This design was run with modified .lib files in place of the original ASAP7 PDK's. Gate delays, capacitances and power were changed (see the excerpt below), so these are not the results of the original ASAP7. The PDK's .lef, .gds and wire RC files are unchanged.

### config.mk
export PLATFORM = asap7
export DESIGN_NAME = spart_rx_packer_flat
export DESIGN_NICKNAME = d
export VERILOG_FILES = /design/src/rtl/spart_rx_pkg.sv /design/src/rtl/spart_rx_packer_if.sv /design/src/rtl/spart_word_fifo.sv /design/src/rtl/spart_rx_packer.sv /design/src/flat_wrapper.sv
export SDC_FILE = /design/constraint.sdc
export NUM_CORES = 1
export LEC_CHECK = 0
export ABC_AREA = 1
export BUFFER_PORTS_ARGS = -buffer_cell BUFx2_ASAP7_75t_R
export CAP_MARGIN = 20
export CORE_MARGIN = 3
export CORE_UTILIZATION = 27
export CORNER = TC
export CTS_BUF_LIST = BUFx8_ASAP7_75t_R
export CTS_CLUSTER_DIAMETER = 15
export DETAILED_ROUTE_END_ITERATION = 8
export GPL_ROUTABILITY_DRIVEN = 0
export REMOVE_ABC_BUFFERS = 1
export SLEW_MARGIN = 0
export SYNTH_ARGS = -nofsm -noshare
export SYNTH_HDL_FRONTEND = slang
export SYNTH_SLANG_ARGS = --single-unit
export TC_NLDM_LIB_FILES = /design/modified/asap7sc7p5t_AO_RVT_TT_nldm_211120.lib /design/modified/asap7sc7p5t_INVBUF_RVT_TT_nldm_220122.lib /design/modified/asap7sc7p5t_OA_RVT_TT_nldm_211120.lib /design/modified/asap7sc7p5t_SIMPLE_RVT_TT_nldm_211120.lib /design/modified/asap7sc7p5t_SEQ_RVT_TT_nldm_220123.lib
### constraint.sdc
# times in ps, capacitances in fF
create_clock -name clk -period 560 [get_ports clk]
set_clock_uncertainty 5 [all_clocks]
set_input_delay 56 -clock clk [delete_from_list [all_inputs] [get_ports clk]]
set_output_delay 56 -clock clk [all_outputs]
set_load 1 [all_outputs]
### src/rtl/spart_rx_pkg.sv
// spart_rx_pkg
// Shared definitions for the SPART receive-side byte packer:
//   BYTE_W / WORD_W  - byte and packed word widths
//   phase_e          - packer phase (waiting for high byte / low byte)
//   EMPTY_WORD       - value presented on the word output when nothing is stored
//   is_pow2()        - elaboration helper for FIFO depth checking
package spart_rx_pkg;

    localparam int BYTE_W = 8;
    localparam int WORD_W = 16;

    localparam logic [WORD_W-1:0] EMPTY_WORD = 16'h0000;

    typedef enum logic {
        PH_IDLE = 1'b0,
        PH_HALF = 1'b1
    } phase_e;

    function automatic bit is_pow2(input int n);
        return (n > 0) && ((n & (n - 1)) == 0);
    endfunction

endpackage

### src/rtl/spart_rx_packer_if.sv
// spart_rx_packer_if
// Bundles the byte input, word output and status signals of spart_rx_packer.
//   rx_valid/rx_byte      - byte strobe from the SPART receiver
//   word_rd               - pop strobe from the processor
//   word_data/word_avail  - head word (fall-through) and non-empty flag
//   count                 - words stored, 0..DEPTH
//   half                  - high byte captured, low byte pending
//   overrun/timeout_err   - sticky error flags, cleared by clr_err
// Modports: master = processor/SPART side, slave = packer.
interface spart_rx_packer_if #(
    parameter int DEPTH = 4
) ();
    import spart_rx_pkg::*;

    localparam int CNT_W = $clog2(DEPTH) + 1;

    logic              rx_valid;
    logic [BYTE_W-1:0] rx_byte;
    logic              word_rd;
    logic [WORD_W-1:0] word_data;
    logic              word_avail;
    logic [CNT_W-1:0]  count;
    logic              half;
    logic              overrun;
    logic              timeout_err;
    logic              clr_err;

    modport master (
        output rx_valid, rx_byte, word_rd, clr_err,
        input  word_data, word_avail, count, half, overrun, timeout_err
    );

    modport slave (
        input  rx_valid, rx_byte, word_rd, clr_err,
        output word_data, word_avail, count, half, overrun, timeout_err
    );

endinterface

### src/rtl/spart_word_fifo.sv
// spart_word_fifo
// Synchronous first-word-fall-through FIFO of 16-bit words.
//   clk, rst    - clock, synchronous active-high reset (pointers/count only)
//   push, push_data - write request; accepted when not full, or when full
//                 and a pop happens in the same cycle
//   pop         - read request; ignored when empty
//   full, empty - occupancy flags
//   count       - words stored, 0..DEPTH
//   head        - word at the read pointer, EMPTY_WORD when empty
module spart_word_fifo
    import spart_rx_pkg::*;
#(
    parameter int DEPTH = 4
) (
    input  logic                       clk,
    input  logic                       rst,
    input  logic                       push,
    input  logic [WORD_W-1:0]          push_data,
    input  logic                       pop,
    output logic                       full,
    output logic                       empty,
    output logic [$clog2(DEPTH):0]     count,
    output logic [WORD_W-1:0]          head
);

    localparam int AW = $clog2(DEPTH);

    logic [WORD_W-1:0] mem [DEPTH];
    logic [AW-1:0]     wr_ptr;
    logic [AW-1:0]     rd_ptr;
    logic              do_pop;
    logic              do_push;

    assign empty   = (count == '0);
    assign full    = (count == (AW+1)'(DEPTH));
    assign do_pop  = pop && !empty;
    // A full FIFO still accepts a push when the head leaves in the same cycle.
    assign do_push = push && (!full || do_pop);
    assign head    = empty ? EMPTY_WORD : mem[rd_ptr];

    // Storage carries data only, so it is left out of reset.
    always_ff @(posedge clk) begin
        if (do_push) begin
            mem[wr_ptr] <= push_data;
        end
    end

    // Pointers wrap naturally because DEPTH is a power of two.
    always_ff @(posedge clk) begin
        if (rst) begin
            wr_ptr <= '0;
            rd_ptr <= '0;
            count  <= '0;
        end else begin
            if (do_push) wr_ptr <= wr_ptr + 1'b1;
            if (do_pop)  rd_ptr <= rd_ptr + 1'b1;
            case ({do_push, do_pop})
                2'b10:   count <= count + 1'b1;
                2'b01:   count <= count - 1'b1;
                default: count <= count;
            endcase
        end
    end

endmodule

### src/rtl/spart_rx_packer.sv
// spart_rx_packer
// Re-assembles the SPART receive byte stream into 16-bit words (high byte
// first) and buffers them in a DEPTH-word FIFO drained by word_rd.
//   clk, rst - system clock, synchronous active-high reset
//   bus      - spart_rx_packer_if.slave: rx_valid/rx_byte in, word_rd and
//              clr_err in, word_data/word_avail/count/half/overrun/
//              timeout_err out
// Optional build macro: SPART_RX_TIMEOUT_EN. When defined, a partial word
// left waiting TIMEOUT_CYCLES cycles for its low byte is discarded and
// timeout_err is set. When undefined, the high byte waits indefinitely and
// timeout_err is constant 0.
module spart_rx_packer
    import spart_rx_pkg::*;
#(
    parameter int DEPTH          = 4,
    parameter int TIMEOUT_CYCLES = 1024
) (
    input  logic               clk,
    input  logic               rst,
    spart_rx_packer_if.slave   bus
);

    if (!is_pow2(DEPTH) || DEPTH < 2 || TIMEOUT_CYCLES < 1) begin : g_param_check
        $error("spart_rx_packer: DEPTH must be a power of two >= 2 and TIMEOUT_CYCLES >= 1");
    end

    phase_e            phase;
    logic [BYTE_W-1:0] hi_byte;
    logic              push_req;
    logic              fifo_full;
    logic              fifo_empty;
    logic              drop;
    logic              overrun_r;

    // The low byte strobe completes a word; there is no way to stall the
    // receiver, so the word is either stored or dropped.
    assign push_req = (phase == PH_HALF) && bus.rx_valid;
    assign drop     = push_req && fifo_full && !bus.word_rd;

    spart_word_fifo #(
        .DEPTH (DEPTH)
    ) u_fifo (
        .clk       (clk),
        .rst       (rst),
        .push      (push_req),
        .push_data ({hi_byte, bus.rx_byte}),
        .pop       (bus.word_rd),
        .full      (fifo_full),
        .empty     (fifo_empty),
        .count     (bus.count),
        .head      (bus.word_data)
    );

    // High byte is pure data; a stale value is harmless because phase gates it.
    always_ff @(posedge clk) begin
        if ((phase == PH_IDLE) && bus.rx_valid) begin
            hi_byte <= bus.rx_byte;
        end
    end

`ifdef SPART_RX_TIMEOUT_EN
    localparam int TW = $clog2(TIMEOUT_CYCLES + 1);

    logic [TW-1:0] tmo_cnt;
    logic          tmo_fire;
    logic          timeout_err_r;

    // Fires on the last tolerated idle HALF cycle; a low byte in that same
    // cycle takes priority and completes the word instead.
    assign tmo_fire = (phase == PH_HALF) && !bus.rx_valid &&
                      (tmo_cnt == TW'(TIMEOUT_CYCLES - 1));

    always_ff @(posedge clk) begin
        if (rst) begin
            phase   <= PH_IDLE;
            tmo_cnt <= '0;
        end else begin
            case (phase)
                PH_IDLE: begin
                    tmo_cnt <= '0;
                    if (bus.rx_valid) phase <= PH_HALF;
                end
                PH_HALF: begin
                    if (bus.rx_valid || tmo_fire) begin
                        phase   <= PH_IDLE;
                        tmo_cnt <= '0;
                    end else begin
                        tmo_cnt <= tmo_cnt + 1'b1;
                    end
                end
                default: begin
                    phase   <= PH_IDLE;
                    tmo_cnt <= '0;
                end
            endcase
        end
    end

    always_ff @(posedge clk) begin
        if (rst) begin
            timeout_err_r <= 1'b0;
        end else begin
            timeout_err_r <= (timeout_err_r && !bus.clr_err) || tmo_fire;
        end
    end

    assign bus.timeout_err = timeout_err_r;
`else
    always_ff @(posedge clk) begin
        if (rst) begin
            phase <= PH_IDLE;
        end else begin
            case (phase)
                PH_IDLE: if (bus.rx_valid) phase <= PH_HALF;
                PH_HALF: if (bus.rx_valid) phase <= PH_IDLE;
                default: phase <= PH_IDLE;
            endcase
        end
    end

    assign bus.timeout_err = 1'b0;
`endif

    // Sticky: a new drop in the same cycle as clr_err keeps the flag set.
    always_ff @(posedge clk) begin
        if (rst) begin
            overrun_r <= 1'b0;
        end else begin
            overrun_r <= (overrun_r && !bus.clr_err) || drop;
        end
    end

    assign bus.overrun    = overrun_r;
    assign bus.half       = (phase == PH_HALF);
    assign bus.word_avail = !fifo_empty;

endmodule

### src/flat_wrapper.sv
// flat-port wrapper written by rule: the top's interface ports become plain ports
module spart_rx_packer_flat import spart_rx_pkg::*;
#(
    parameter int DEPTH          = 4,
    parameter int TIMEOUT_CYCLES = 1024
)
  (clk, rst, bus_rx_valid, bus_rx_byte, bus_word_rd, bus_clr_err, bus_word_data, bus_word_avail, bus_count, bus_half, bus_overrun, bus_timeout_err);
  spart_rx_packer_if #(.DEPTH(DEPTH)) bus_i ();
  input  logic clk;
  input  logic rst;
  input wire logic [$bits(bus_i.rx_valid)-1:0] bus_rx_valid;
  input wire logic [$bits(bus_i.rx_byte)-1:0] bus_rx_byte;
  input wire logic [$bits(bus_i.word_rd)-1:0] bus_word_rd;
  input wire logic [$bits(bus_i.clr_err)-1:0] bus_clr_err;
  output wire logic [$bits(bus_i.word_data)-1:0] bus_word_data;
  output wire logic [$bits(bus_i.word_avail)-1:0] bus_word_avail;
  output wire logic [$bits(bus_i.count)-1:0] bus_count;
  output wire logic [$bits(bus_i.half)-1:0] bus_half;
  output wire logic [$bits(bus_i.overrun)-1:0] bus_overrun;
  output wire logic [$bits(bus_i.timeout_err)-1:0] bus_timeout_err;
  assign bus_i.rx_valid = bus_rx_valid;
  assign bus_i.rx_byte = bus_rx_byte;
  assign bus_i.word_rd = bus_word_rd;
  assign bus_i.clr_err = bus_clr_err;
  assign bus_word_data = bus_i.word_data;
  assign bus_word_avail = bus_i.word_avail;
  assign bus_count = bus_i.count;
  assign bus_half = bus_i.half;
  assign bus_overrun = bus_i.overrun;
  assign bus_timeout_err = bus_i.timeout_err;
  spart_rx_packer #(.DEPTH(DEPTH), .TIMEOUT_CYCLES(TIMEOUT_CYCLES)) u_core (.clk(clk), .rst(rst), .bus(bus_i));
endmodule
### asap7_excerpts/config.mk
# From asap7/config.mk (excerpt)
# The design's config.mk overrides what is set with ?=.
export DONT_USE_CELLS          = *x1p*_ASAP7* *xp*_ASAP7*
export DONT_USE_CELLS          += SDF* ICG*
export IO_PLACER_H             ?= M4
export IO_PLACER_V             ?= M5
export MIN_ROUTING_LAYER       ?= M2
export MIN_CLK_ROUTING_LAYER   ?= M4
export MAX_ROUTING_LAYER       ?= M7
### asap7_excerpts/tech.lef
# From asap7/lef/asap7_tech_1x_201209.lef (excerpt)
LAYER M1
  TYPE ROUTING ;
  DIRECTION VERTICAL ;
  PITCH 0.036 ;
  WIDTH 0.018 ;
END M1
LAYER M2
  TYPE ROUTING ;
  DIRECTION HORIZONTAL ;
  WIDTH 0.018 ;
  PITCH 0.045 0.036 ;
END M2
LAYER M3
  TYPE ROUTING ;
  DIRECTION VERTICAL ;
  PITCH 0.036 ;
  WIDTH 0.018 ;
END M3
LAYER M4
  TYPE ROUTING ;
  DIRECTION HORIZONTAL ;
  PITCH 0.048 ;
  WIDTH 0.024 ;
END M4
LAYER M5
  TYPE ROUTING ;
  DIRECTION VERTICAL ;
  PITCH 0.048 ;
  WIDTH 0.024 ;
END M5
LAYER M6
  TYPE ROUTING ;
  DIRECTION HORIZONTAL ;
  PITCH 0.064 ;
  WIDTH 0.032 ;
END M6
LAYER M7
  TYPE ROUTING ;
  DIRECTION VERTICAL ;
  PITCH 0.064 ;
  WIDTH 0.032 ;
  TYPE ROUTING ;
  DIRECTION VERTICAL ;
END M7
# From asap7/lef/asap7sc7p5t_28_R_1x_220121a.lef (excerpt)
SITE asap7sc7p5t
  CLASS CORE ;
  SIZE 0.054 BY 0.270 ;
END asap7sc7p5t
### asap7_excerpts/setRC.tcl
# From asap7/setRC.tcl (excerpt)
# Resistance in kohm and capacitance in fF, per um of wire. Final timing uses extracted values instead.
set_layer_rc -layer M2 -resistance 4.62311E-02 -capacitance 1.84542E-01
set_layer_rc -layer M3 -resistance 3.63251E-02 -capacitance 1.53955E-01
set_layer_rc -layer M4 -resistance 2.03083E-02 -capacitance 1.89434E-01
set_layer_rc -layer M5 -resistance 1.93005E-02 -capacitance 1.71593E-01
set_layer_rc -layer M6 -resistance 1.18619E-02 -capacitance 1.76146E-01
set_layer_rc -layer M7 -resistance 1.25311E-02 -capacitance 1.47030E-01
set_wire_rc -signal -resistance 3.23151E-02 -capacitance 1.73323E-01
set_wire_rc -clock -resistance 5.13971E-02 -capacitance 1.44549E-01
### asap7_excerpts/modified/cells.lib
/* modified .lib (not the original values) */
/* An excerpt, not the whole library; the values are the modified ones that the flow read. Cells:
   for some kinds of gate, the type with the most total area after synthesis. It also covers part of
   the worst setup path after layout. Some of that path's arcs have their delay table, with only the
   index points near the path's slews and loads. Of an arc's conditions, only those that set its
   delay on the path are kept. The other tables are samples, cut to their first index points. All
   files have the units and conditions of the first. Everything else is left out. */
/* /design/modified/asap7sc7p5t_AO_RVT_TT_nldm_211120.lib (modified) */
library (asap7sc7p5t_AO_RVT_TT_nldm_211120) {
  delay_model : table_lookup;
  capacitive_load_unit (1,ff);
  leakage_power_unit : "1pW";
  time_unit : "1ps";
  voltage_unit : "1V";
  input_threshold_pct_fall : 50;
  input_threshold_pct_rise : 50;
  nom_voltage : 0.7;
  output_threshold_pct_fall : 50;
  output_threshold_pct_rise : 50;
  slew_lower_threshold_pct_fall : 10;
  slew_lower_threshold_pct_rise : 10;
  slew_upper_threshold_pct_fall : 90;
  slew_upper_threshold_pct_rise : 90;
  lu_table_template (delay_template_7x7_x1) {
    variable_1 : input_net_transition;
    variable_2 : total_output_net_capacitance;
  }
  power_lut_template (power_template_7x7_x1) {
    variable_1 : input_transition_time;
    variable_2 : total_output_net_capacitance;
  }
  cell (AO21x1_ASAP7_75t_R) {
    area : 0.08748;
    leakage_power () {
      value : 144.386;
    }
    pin (Y) {
      direction : output;
      function : "(A1 * A2) + (B)";
      internal_power () {
        related_pin : "B";
        when : "(!A1 * !A2)";
        rise_power (power_template_7x7_x1) {
          index_1 ("5, 10");
          index_2 ("0.72, 1.44");
          values ( \
            "0.0889434, 0.0925109", \
            "0.0852826, 0.0886486" \
          );
        }
      }
    }
    pin (A1) {
      direction : input;
      capacitance : 0.711712;
    }
    pin (A2) {
      direction : input;
      capacitance : 0.729626;
    }
    pin (B) {
      direction : input;
      capacitance : 0.730543;
    }
  }
  cell (AOI21x1_ASAP7_75t_R) {
    area : 0.11664;
    pin (Y) {
      direction : output;
      function : "(!A1 * !B) + (!A2 * !B)";
      timing () {
        related_pin : "B";
        timing_sense : negative_unate;
        timing_type : combinational;
        when : "(A1 * !A2)";
        cell_fall (delay_template_7x7_x1) {
          index_1 ("80, 160, 320");
          index_2 ("0.72, 1.44");
          values ( \
            "9.77179, 12.2553", \
            "13.0471, 16.3734", \
            "17.3349, 21.7214" \
          );
        }
      }
    }
    pin (A1) {
      direction : input;
      capacitance : 1.42403;
    }
    pin (A2) {
      direction : input;
      capacitance : 1.23301;
    }
    pin (B) {
      direction : input;
      capacitance : 1.45199;
    }
  }
}
/* /design/modified/asap7sc7p5t_INVBUF_RVT_TT_nldm_220122.lib (modified) */
library (asap7sc7p5t_INVBUF_RVT_TT_nldm_211120) {
  lu_table_template (delay_template_7x7_x1) {
    variable_1 : input_net_transition;
    variable_2 : total_output_net_capacitance;
  }
  cell (BUFx2_ASAP7_75t_R) {
    area : 0.0729;
    pin (Y) {
      direction : output;
      function : "A";
      timing () {
        related_pin : "A";
        timing_sense : positive_unate;
        timing_type : combinational;
        cell_fall (delay_template_7x7_x1) {
          index_1 ("20, 40, 80");
          index_2 ("1.44, 2.88");
          values ( \
            "15.7306, 17.7006", \
            "19.9791, 22.0583", \
            "25.8394, 28.0795" \
          );
        }
      }
    }
    pin (A) {
      direction : input;
      capacitance : 0.705248;
    }
  }
  cell (BUFx6f_ASAP7_75t_R) {
    area : 0.1458;
    leakage_power () {
      value : 540.239;
    }
    pin (Y) {
      direction : output;
      function : "A";
    }
    pin (A) {
      direction : input;
      capacitance : 1.58779;
    }
  }
  cell (INVx1_ASAP7_75t_R) {
    area : 0.04374;
    leakage_power () {
      value : 47.5777;
    }
    pin (Y) {
      direction : output;
      function : "!A";
      timing () {
        related_pin : "A";
        timing_sense : negative_unate;
        timing_type : combinational;
        cell_rise (delay_template_7x7_x1) {
          index_1 ("5, 10");
          index_2 ("0.72, 1.44, 2.88");
          values ( \
            "3.93708, 5.60951, 8.87803", \
            "4.95864, 6.62106, 9.86835" \
          );
        }
      }
    }
    pin (A) {
      direction : input;
      capacitance : 0.582732;
    }
  }
}
/* /design/modified/asap7sc7p5t_OA_RVT_TT_nldm_211120.lib (modified) */
library (asap7sc7p5t_OA_RVT_TT_nldm_211120) {
  lu_table_template (delay_template_7x7_x1) {
    variable_1 : input_net_transition;
    variable_2 : total_output_net_capacitance;
  }
  cell (OAI21x1_ASAP7_75t_R) {
    area : 0.11664;
    leakage_power () {
      value : 163.899;
    }
    pin (Y) {
      direction : output;
      function : "(!A1 * !A2) + (!B)";
      timing () {
        related_pin : "A1";
        timing_sense : negative_unate;
        timing_type : combinational;
        cell_rise (delay_template_7x7_x1) {
          index_1 ("5, 10, 20");
          index_2 ("0.72, 1.44");
          values ( \
            "6.19896, 7.90884", \
            "7.10916, 8.8362", \
            "8.99712, 10.8138" \
          );
        }
      }
    }
    pin (A1) {
      direction : input;
      capacitance : 0.978912;
    }
    pin (A2) {
      direction : input;
      capacitance : 0.838197;
    }
    pin (B) {
      direction : input;
      capacitance : 1.10061;
    }
  }
}
/* /design/modified/asap7sc7p5t_SIMPLE_RVT_TT_nldm_211120.lib (modified) */
library (asap7sc7p5t_SIMPLE_RVT_TT_nldm_211120) {
  lu_table_template (delay_template_7x7_x1) {
    variable_1 : input_net_transition;
    variable_2 : total_output_net_capacitance;
  }
  power_lut_template (power_template_7x7_x1) {
    variable_1 : input_transition_time;
    variable_2 : total_output_net_capacitance;
  }
  cell (AND3x1_ASAP7_75t_R) {
    area : 0.08748;
    leakage_power () {
      value : 91.6916;
    }
    pin (Y) {
      direction : output;
      function : "(A * B * C)";
      timing () {
        related_pin : "A";
        timing_sense : positive_unate;
        timing_type : combinational;
        cell_rise (delay_template_7x7_x1) {
          index_1 ("40, 80");
          index_2 ("11.52, 23.04, 46.08");
          values ( \
            "53.198, 85.0178, 148.531", \
            "58.2296, 90.0746, 153.596" \
          );
        }
      }
    }
    pin (A) {
      direction : input;
      capacitance : 0.666423;
    }
    pin (B) {
      direction : input;
      capacitance : 0.624907;
    }
    pin (C) {
      direction : input;
      capacitance : 0.624088;
    }
  }
  cell (NAND2x1_ASAP7_75t_R) {
    area : 0.08748;
    leakage_power () {
      value : 85.7614;
    }
    pin (Y) {
      direction : output;
      function : "(!A) + (!B)";
      timing () {
        related_pin : "A";
        timing_sense : negative_unate;
        timing_type : combinational;
        cell_rise (delay_template_7x7_x1) {
          index_1 ("5, 10");
          index_2 ("0.72, 1.44");
          values ( \
            "10.4809, 13.4747", \
            "12.2134, 15.3055" \
          );
        }
      }
    }
    pin (A) {
      direction : input;
      capacitance : 0.950576;
    }
    pin (B) {
      direction : input;
      capacitance : 0.950718;
    }
  }
  cell (NOR2x1_ASAP7_75t_R) {
    area : 0.08748;
    leakage_power () {
      value : 84.5247;
    }
    pin (Y) {
      direction : output;
      function : "(!A * !B)";
      timing () {
        related_pin : "A";
        timing_sense : negative_unate;
        timing_type : combinational;
        cell_rise (delay_template_7x7_x1) {
          index_1 ("5, 10");
          index_2 ("0.72, 1.44, 2.88");
          values ( \
            "7.50189, 9.76969, 14.2373", \
            "8.71725, 11.003, 15.4938" \
          );
        }
      }
      internal_power () {
        related_pin : "B";
        rise_power (power_template_7x7_x1) {
          index_1 ("5, 10");
          index_2 ("0.72, 1.44");
          values ( \
            "0.271416, 0.276736", \
            "0.262811, 0.270996" \
          );
        }
      }
    }
    pin (A) {
      direction : input;
      capacitance : 0.921251;
    }
    pin (B) {
      direction : input;
      capacitance : 0.935806;
    }
  }
  cell (OR3x1_ASAP7_75t_R) {
    area : 0.08748;
    leakage_power () {
      value : 81.9928;
    }
    pin (Y) {
      direction : output;
      function : "(A) + (B) + (C)";
      timing () {
        related_pin : "A";
        timing_sense : positive_unate;
        timing_type : combinational;
        cell_rise (delay_template_7x7_x1) {
          index_1 ("5, 10");
          index_2 ("0.72, 1.44");
          values ( \
            "9.97853, 12.2737", \
            "11.2353, 13.5262" \
          );
        }
      }
    }
    pin (A) {
      direction : input;
      capacitance : 0.538273;
    }
    pin (B) {
      direction : input;
      capacitance : 0.503286;
    }
    pin (C) {
      direction : input;
      capacitance : 0.503547;
    }
  }
  cell (TIELOx1_ASAP7_75t_R) {
    area : 0.04374;
    leakage_power () {
      value : 1.60592;
    }
    pin (L) {
      direction : output;
      function : "0";
    }
  }
  cell (XOR2x2_ASAP7_75t_R) {
    area : 0.16038;
    leakage_power () {
      value : 201.008;
    }
    pin (Y) {
      direction : output;
      function : "(A * !B) + (!A * B)";
      timing () {
        related_pin : "A";
        timing_sense : positive_unate;
        timing_type : combinational;
        when : "!B";
        cell_rise (delay_template_7x7_x1) {
          index_1 ("5, 10, 20");
          index_2 ("1.44, 2.88");
          values ( \
            "14.5583, 17.0273", \
            "15.3207, 17.788", \
            "16.7343, 19.1901" \
          );
        }
      }
    }
    pin (A) {
      direction : input;
      capacitance : 0.810337;
    }
    pin (B) {
      direction : input;
      capacitance : 0.855387;
    }
  }
}
/* /design/modified/asap7sc7p5t_SEQ_RVT_TT_nldm_220123.lib (modified) */
library (asap7sc7p5t_SEQ_RVT_TT_nldm_220123) {
  lu_table_template (delay_template_7x7) {
    variable_1 : input_net_transition;
    variable_2 : total_output_net_capacitance;
  }
  power_lut_template (passive_power_template_7x1) {
    variable_1 : input_transition_time;
  }
  cell (DFFHQNx1_ASAP7_75t_R) {
    area : 0.2916;
    leakage_power () {
      value : 248.116;
    }
    pin (QN) {
      direction : output;
      function : "IQN";
      timing () {
        related_pin : "CLK";
        timing_sense : non_unate;
        timing_type : rising_edge;
        cell_rise (delay_template_7x7) {
          index_1 ("5, 10, 20");
          index_2 ("5.76, 11.52, 23.04");
          values ( \
            "62.0521, 82.1416, 120.946", \
            "63.5236, 83.6131, 122.414", \
            "66.2945, 86.3838, 125.188" \
          );
        }
      }
    }
    pin (CLK) {
      direction : input;
      capacitance : 0.484231;
      internal_power () {
        when : "(!D * !QN)";
        fall_power (passive_power_template_7x1) {
          index_1 ("5, 10");
          values ( \
            "0.487761, 0.484844" \
          );
        }
      }
    }
    pin (D) {
      direction : input;
      capacitance : 0.569998;
    }
    ff (IQN,IQNN) {
      clocked_on : "CLK";
      next_state : "!D";
    }
  }
}
(results with the modified .lib)
# --- Word level (Yosys, flattened, before mapping) ---
# Memory sizes are Yosys's and may differ from the RTL's. A register that Yosys moved wholly into a read port is not among the register bits.
# Cells that the tools add are included.
op_classes:
  add_sub_neg: 4
  mul: 0
  n_div: 0
  order_cmp: 0
  n_eq_ne: 3
  shift: 0
  muxes: 9
  n_bitwise: 1
  reduce_logical: 15
ops:
  columns: ["op", "n"]
  rows:
  - ["16-bit 2-to-1 mux", 1]
  - ["1-bit logical AND", 7]
  - ["3-bit case mux with 2 select lines", 1]
  - ["2-bit by 1-bit adder with 2-bit output, second input constant", 2]
  - ["1-bit zero test", 4]
  - ["1-bit 2-to-1 mux", 4]
  - ["2-bit 2-to-1 mux", 2]
  - ["3-bit by 1-bit adder with 3-bit output, second input constant", 1]
  - ["3-bit == test, second input constant", 1]
  - ["3-bit zero test", 1]
  - ["3-bit by 1-bit subtractor with 3-bit output, second input constant", 1]
  - ["2-bit by 1-bit == test with 1-bit output, second input constant", 1]
  - ["2-bit == test, second input constant", 1]
  - ["1-bit logical OR", 2]
  - ["1-bit case mux with 2 select lines", 1]
  - ["2-bit nonzero test", 1]
  - ["1-bit inverter", 1]
totals:
  regBits: 17
  latch_bits: 0
  ram_bits: 64
  romBits: 0
  output_inout_bits: 23
  word_cells: 39
  mem_count: 1
mem_list:
  columns: ["name", "depth", "word_bits", "read_ports", "rd_ports_with_merged_regs", "wr", "line", "source"]
  rows:
  - ["u_core.u_fifo.mem", 4, 16, 1, 1, 1, "spart_word_fifo.sv:28", "logic [WORD_W-1:0] mem [DEPTH];"]

# --- Longest topological paths before layout ---
logic_depth:
  ltp_word: 7
  ltp_mapped: 9

# --- Modules after synthesis ---
# Synthesis repeated with hierarchy kept, for this count alone.
hier_totals:
  hier_cells: 429
  area_unflattened_um2: 55.798
modules_own_cells:
  columns: ["module", "instances", "cells_each", "area_per_inst_um2"]
  rows:
  - ["spart_word_fifo", 1, 378, 49.485]
  - ["spart_rx_packer", 1, 51, 6.313]

# --- Worst setup path after synthesis ---
# Ideal clock, no wire load.
synth_path:
  path_kind: "register to output"
  from: "register u_core.u_fifo.count[0]"
  to: "output bus_word_data[10]"
  arrival_ps: 144.3
  required_ps: 499.0
  setup_slack_ps: 354.7
  path_stages_with_launch: 5
  n_path_buf: 2
  path_cell_list: "DFFHQNx1 AND3x1 BUFx2 BUFx3 AOI21x1"
synth_via:
  elab_chain_len: 2
synth_lines:
  columns: ["item", "line", "source"]
  rows:
  - ["start, declared", "spart_word_fifo.sv:22", "output logic [$clog2(DEPTH):0] count,"]
  - ["start signal, assigned", "spart_word_fifo.sv:58", "2'b10: count <= count + 1'b1;"]
  - ["start signal, assigned", "spart_word_fifo.sv:59", "2'b01: count <= count - 1'b1;"]
  - ["start signal, assigned", "spart_word_fifo.sv:60", "default: count <= count;"]
  - ["3-bit zero test", "spart_word_fifo.sv:34", "assign empty = (count == '0);"]
  - ["16-bit 2-to-1 mux", "spart_word_fifo.sv:39", "assign head = empty ? EMPTY_WORD : mem[rd_ptr];"]
  - ["end, declared", "flat_wrapper.sv:15", "output wire logic [$bits(bus_i.word_data)-1:0] bus_word_data;"]
# No other way between the ends.

# --- Worst setup path after layout ---
layout_path:
  from: "register u_core.u_fifo.count[2]"
  to: "output bus_word_data[1]"
# The elaborated chain is that of the path after synthesis.

# --- The excerpt's cells in the synthesized netlist ---
synth_cells_by_type:
  columns: ["lib_cell", "n", "area_um2"]
  rows:
  - ["DFFHQNx1", 83, 24.203]
  - ["AO21x1", 115, 10.060]
  - ["NOR2x1", 68, 5.949]
  - ["AOI21x1", 20, 2.333]
  - ["BUFx6f", 9, 1.312]
  - ["INVx1", 29, 1.268]
  - ["AND3x1", 13, 1.137]
  - ["BUFx2", 15, 1.094]
  - ["OAI21x1", 6, 0.700]
  - ["NAND2x1", 3, 0.262]
  - ["OR3x1", 2, 0.175]
  - ["XOR2x2", 1, 0.160]
  - ["TIELOx1", 1, 0.044]
  - ["types not in the excerpt (12)", 44, 5.074]
  - ["all cells", 409, 53.771]

# --- Cell delays on the worst setup path of the routed design ---
# Extracted parasitics: loads include the wires, and delays are computed at the effective capacitance, not at the whole load.
layout_path_start:
  path_kind: "register to output"
  launch_clk_at_ps: 37.0
layout_arcs:
  columns: ["lib_cell", "arc", "edge_in_out", "input_wire_delay_ps", "input_transition_ps", "fanout", "output_load_fF", "cell_delay_ps", "out_arrival_ps"]
  rows:
  - ["DFFHQNx1", "CLK to QN", "rise to rise", 0.0, 12.5, 6, 7.24, 69.1, 106.1]
  - ["AND3x1", "A to Y", "rise to rise", 0.7, 64.3, 17, 30.21, 101.7, 208.4]
  - ["AOI21x1", "B to Y", "rise to fall", 14.1, 206.6, 1, 0.84, 14.9, 237.4]
  - ["BUFx2", "A to Y", "fall to fall", 0.1, 20.2, 1, 1.29, 15.5, 253.0]
layout_capture:
  arrival_ps: 253.2
  required_ps: 499.0
  setup_slack_ps: 245.8

(results with the modified .lib)
==> flow_metrics.env <==
export IMPL_status="finished clean"
export IMPL_design_die_area_um2=404
export IMPL_timing_rr_start="u_core.bus.half"
export IMPL_rrSetupSlack_ps=333
export IMPL_tightestPinTransition_ps=207
export IMPL_worstReg2RegEnd="u_core.u_fifo.mem[1][0]"
export IMPL_synth_area_um2=53.8
export IMPL_tns_ps=0
export IMPL_endpoint="bus_word_data[1]"
export IMPL_drt_wl_total_um=1060
export IMPL_grt_usage_pct=3.21
export IMPL_ys_types=25
export IMPL_drt_iter0_markers=40
export IMPL_dr_wl_m3_um=473
export IMPL_synthSimpleGateAreaFrac_pct=16.7
export IMPL_slew_viol_final=0
export IMPL_worstHoldPathType="in2reg"
export IMPL_clk_pin_slew_ps=12
export IMPL_htree_levels=3
export IMPL_rsz0062_at_grt="no"
export IMPL_preCtsSetupSlack_ps=286
export IMPL_wirelength_m2_um=458
export IMPL_reg2reg_depth=6
export IMPL_crit_path_start_kind="register"
export IMPL_grt_pass1_vias=3222
export IMPL_startpoint="u_core.u_fifo.count[2]"
export IMPL_cp_max_fo=17
export IMPL_fin_crit_sh_pct=56.1
export IMPL_grt_overflow=0
export IMPL_synth_adder_area_share_pct=0
export IMPL_syn_area_per_cell_um2=0.131
export IMPL_wl_per_cell_um=1.98
export IMPL_hold_viol=0
export IMPL_cts_setup_buffers=0
export IMPL_dpl_hpwl_um=707
export IMPL_m4_length_um=107
export IMPL_placed_area_um2=56.7
export IMPL_vias=3415
export IMPL_clk_latency_ps=37
export IMPL_synth_compound_area_share_pct=30.6
export IMPL_drc=0
export IMPL_slew_headroom_pct=35.4
export IMPL_rows=51
export IMPL_cts_hold_buf=0
export IMPL_totalPowerFinal_mw=0.542
export IMPL_fillers=873
export IMPL_final_area_um2=59.4
export IMPL_die_x_um=20.1
export IMPL_cts_tree="built"
export IMPL_crit_required_ps=499
export IMPL_coreArea_um2=193
export IMPL_ys_seq_area_share_pct=45.0
export IMPL_min_period_ps=314
export IMPL_irDropWorstVdd_v=0.00198
export IMPL_die_h_um=20.1
export IMPL_first_pass_iters=4
export IMPL_numClockSinks=83
export IMPL_ys_seq_elements=83
export IMPL_antenna_cells=0
export IMPL_initial_core_util_pct=27.8
export IMPL_setup_violations_final=0
export IMPL_stdcell_count=536
export IMPL_grt_max_degree=34
export IMPL_setup_slack_ps=246
export IMPL_cts_root_buf="BUFx8"
export IMPL_synth_comb_area_leader="compound AO/OA/AOI/OAI gates"
export IMPL_path_class="reg2out"
export IMPL_numPortBuffers=34
export IMPL_max_freq_mhz=3180
export IMPL_powerDensity_mw_per_mm2=9130
export IMPL_ctsResizeCount=0
export IMPL_place_inst=520
export IMPL_viasPerCell=6.37
export IMPL_hold_slack_ps=20.1
export IMPL_ys_warn_count=1
export IMPL_post_synth_inst_count=409
export IMPL_grt_first_pass_wirelength_um=1670
export IMPL_clockBufferDepth=2
export IMPL_syn_to_final_growth_pct=10.4
export IMPL_io_pins=36
export IMPL_cap_violations=0
export IMPL_synthXorXnorAreaFrac_pct=0.298
export IMPL_nets=442
export IMPL_drive_gt1_share_pct=21.2
export IMPL_arrival_ps=253
export IMPL_critPathCaptureType="output pin"
export IMPL_cellLeakagePower_nw=54.7
export IMPL_utilization_pct=30.7
export IMPL_numCtsBuffers=9
export IMPL_postRouteAntennaNets=0
==> where the power goes <==
| group | switching, mW | leakage (nW) | internal, mW | total, mW |
|---|---|---|---|---|
| Sequential | 0.0282 | 20.1 | 0.204 | 0.232 |
| Combinational | 0.0881 | 31.1 | 0.0827 | 0.171 |
| Clock | 0.0717 | 3.58 | 0.0676 | 0.139 |
| Total | 0.188 | 54.7 | 0.354 | 0.542 |
==> registers in the layout (all words and copies together) (netlist names), named ones only <==
register and count:
u_core.u_fifo.rd_ptr 2, u_core.u_fifo.count 3, u_core.u_fifo.wr_ptr 2, u_core.u_fifo.mem 64
u_core.bus.overrun 1, u_core.hi_byte 8, u_core.bus.half 1
==> worst min-delay path by stage <==
stage,startpoint,endpoint,slack [ps],cells past startpoint
CTS,rst,u_core.u_fifo.count[1],19,2
detailed placement,u_core.u_fifo.mem[3][15],u_core.u_fifo.mem[3][15],36,1
floorplan,u_core.u_fifo.mem[3][15],u_core.u_fifo.mem[3][15],34,1
global placement,u_core.u_fifo.mem[3][15],u_core.u_fifo.mem[3][15],35,1
global route,rst,u_core.u_fifo.count[1],18,2
finish,rst,u_core.u_fifo.count[1],20,2
==> cell usage in the layout, fill, tap and decap left out, drive strengths merged <==
cell type / netlist / final
AND3: 15 / 15
AO21: 138 / 138
AOI211: 1 / 1
AOI21: 20 / 20
BUF: 26 / 44
XOR2: 1 / 1
NAND2: 4 / 4
OR3: 2 / 2
INV: 30 / 35
AO32: 1 / 1
TIELO: 1 / 1
NOR2: 71 / 71
AND2: 4 / 4
DFFHQN: 83 / 83
CKINVDC: 0 / 2
OAI21: 6 / 6
AO31: 1 / 1
OA21: 5 / 5
==> area by class of cell <==
cell class              count  area [µm²]  area share [%]
multi-input cells         269        25.6            43.1
flip-flops and latches     83        24.2            40.8
well taps                 102        2.97            5.01
repair buffers             35        2.57            4.32
clock buffers               9        1.57            2.65
inverters                  30        1.33            2.23
clock inverters             7        1.08            1.82
tie cells                   1      0.0437          0.0737
==> metal layers <==
layer / global-route usage (%) / part of all wire (%) / vias up
M1: - / - / 1405
M2: 7.10 / 43 / 1828
M3: 5.83 / 45 / 152
M4: 1.98 / 10 / 28
M5: 0.808 / 2.1 / 2
M6: 0 / 0 / 0
M7: 0 / 0 / -
==> cell usage after synthesis <==
library cell | n | area [µm²]
INVx1 | 29 | 1.27
BUFx2 | 15 | 1.09
AND2x2 | 2 | 0.175
XOR2x2 | 1 | 0.160
AND3x4 | 2 | 0.408
AOI21x1 | 20 | 2.33
OAI21x1 | 6 | 0.700
AND2x4 | 2 | 0.292
NAND2x2 | 1 | 0.146
OR3x1 | 2 | 0.175
AO21x1 | 115 | 10.1
AND3x1 | 13 | 1.14
AO31x2 | 1 | 0.233
TIELOx1 | 1 | 0.0437
NAND2x1 | 3 | 0.262
DFFHQNx1 | 83 | 24.2
AOI211x1 | 1 | 0.175
AO21x2 | 23 | 2.35
NOR2x1 | 68 | 5.95
INVx2 | 1 | 0.0583
BUFx3 | 2 | 0.175
NOR2x2 | 3 | 0.437
OA21x2 | 5 | 0.510
BUFx6f | 9 | 1.31
AO32x1 | 1 | 0.117
==> worst max-delay path: stages (launching register included) <==
cell and delay (ps):
DFFHQNx1 69, AND3x1 102, AOI21x1 15, BUFx2 16
==> cells by family (layout without fill, tap and decap cells) <==
logic type	count (synthesis)	after routing
AND/OR/NAND/NOR	96	96
other	1	1
AO/OA/AOI/OAI	172	172
buffers and inverters	56	81
flip-flops	83	83
XOR/XNOR	1	1
No activity file was read; power rests on OpenSTA's default activity.
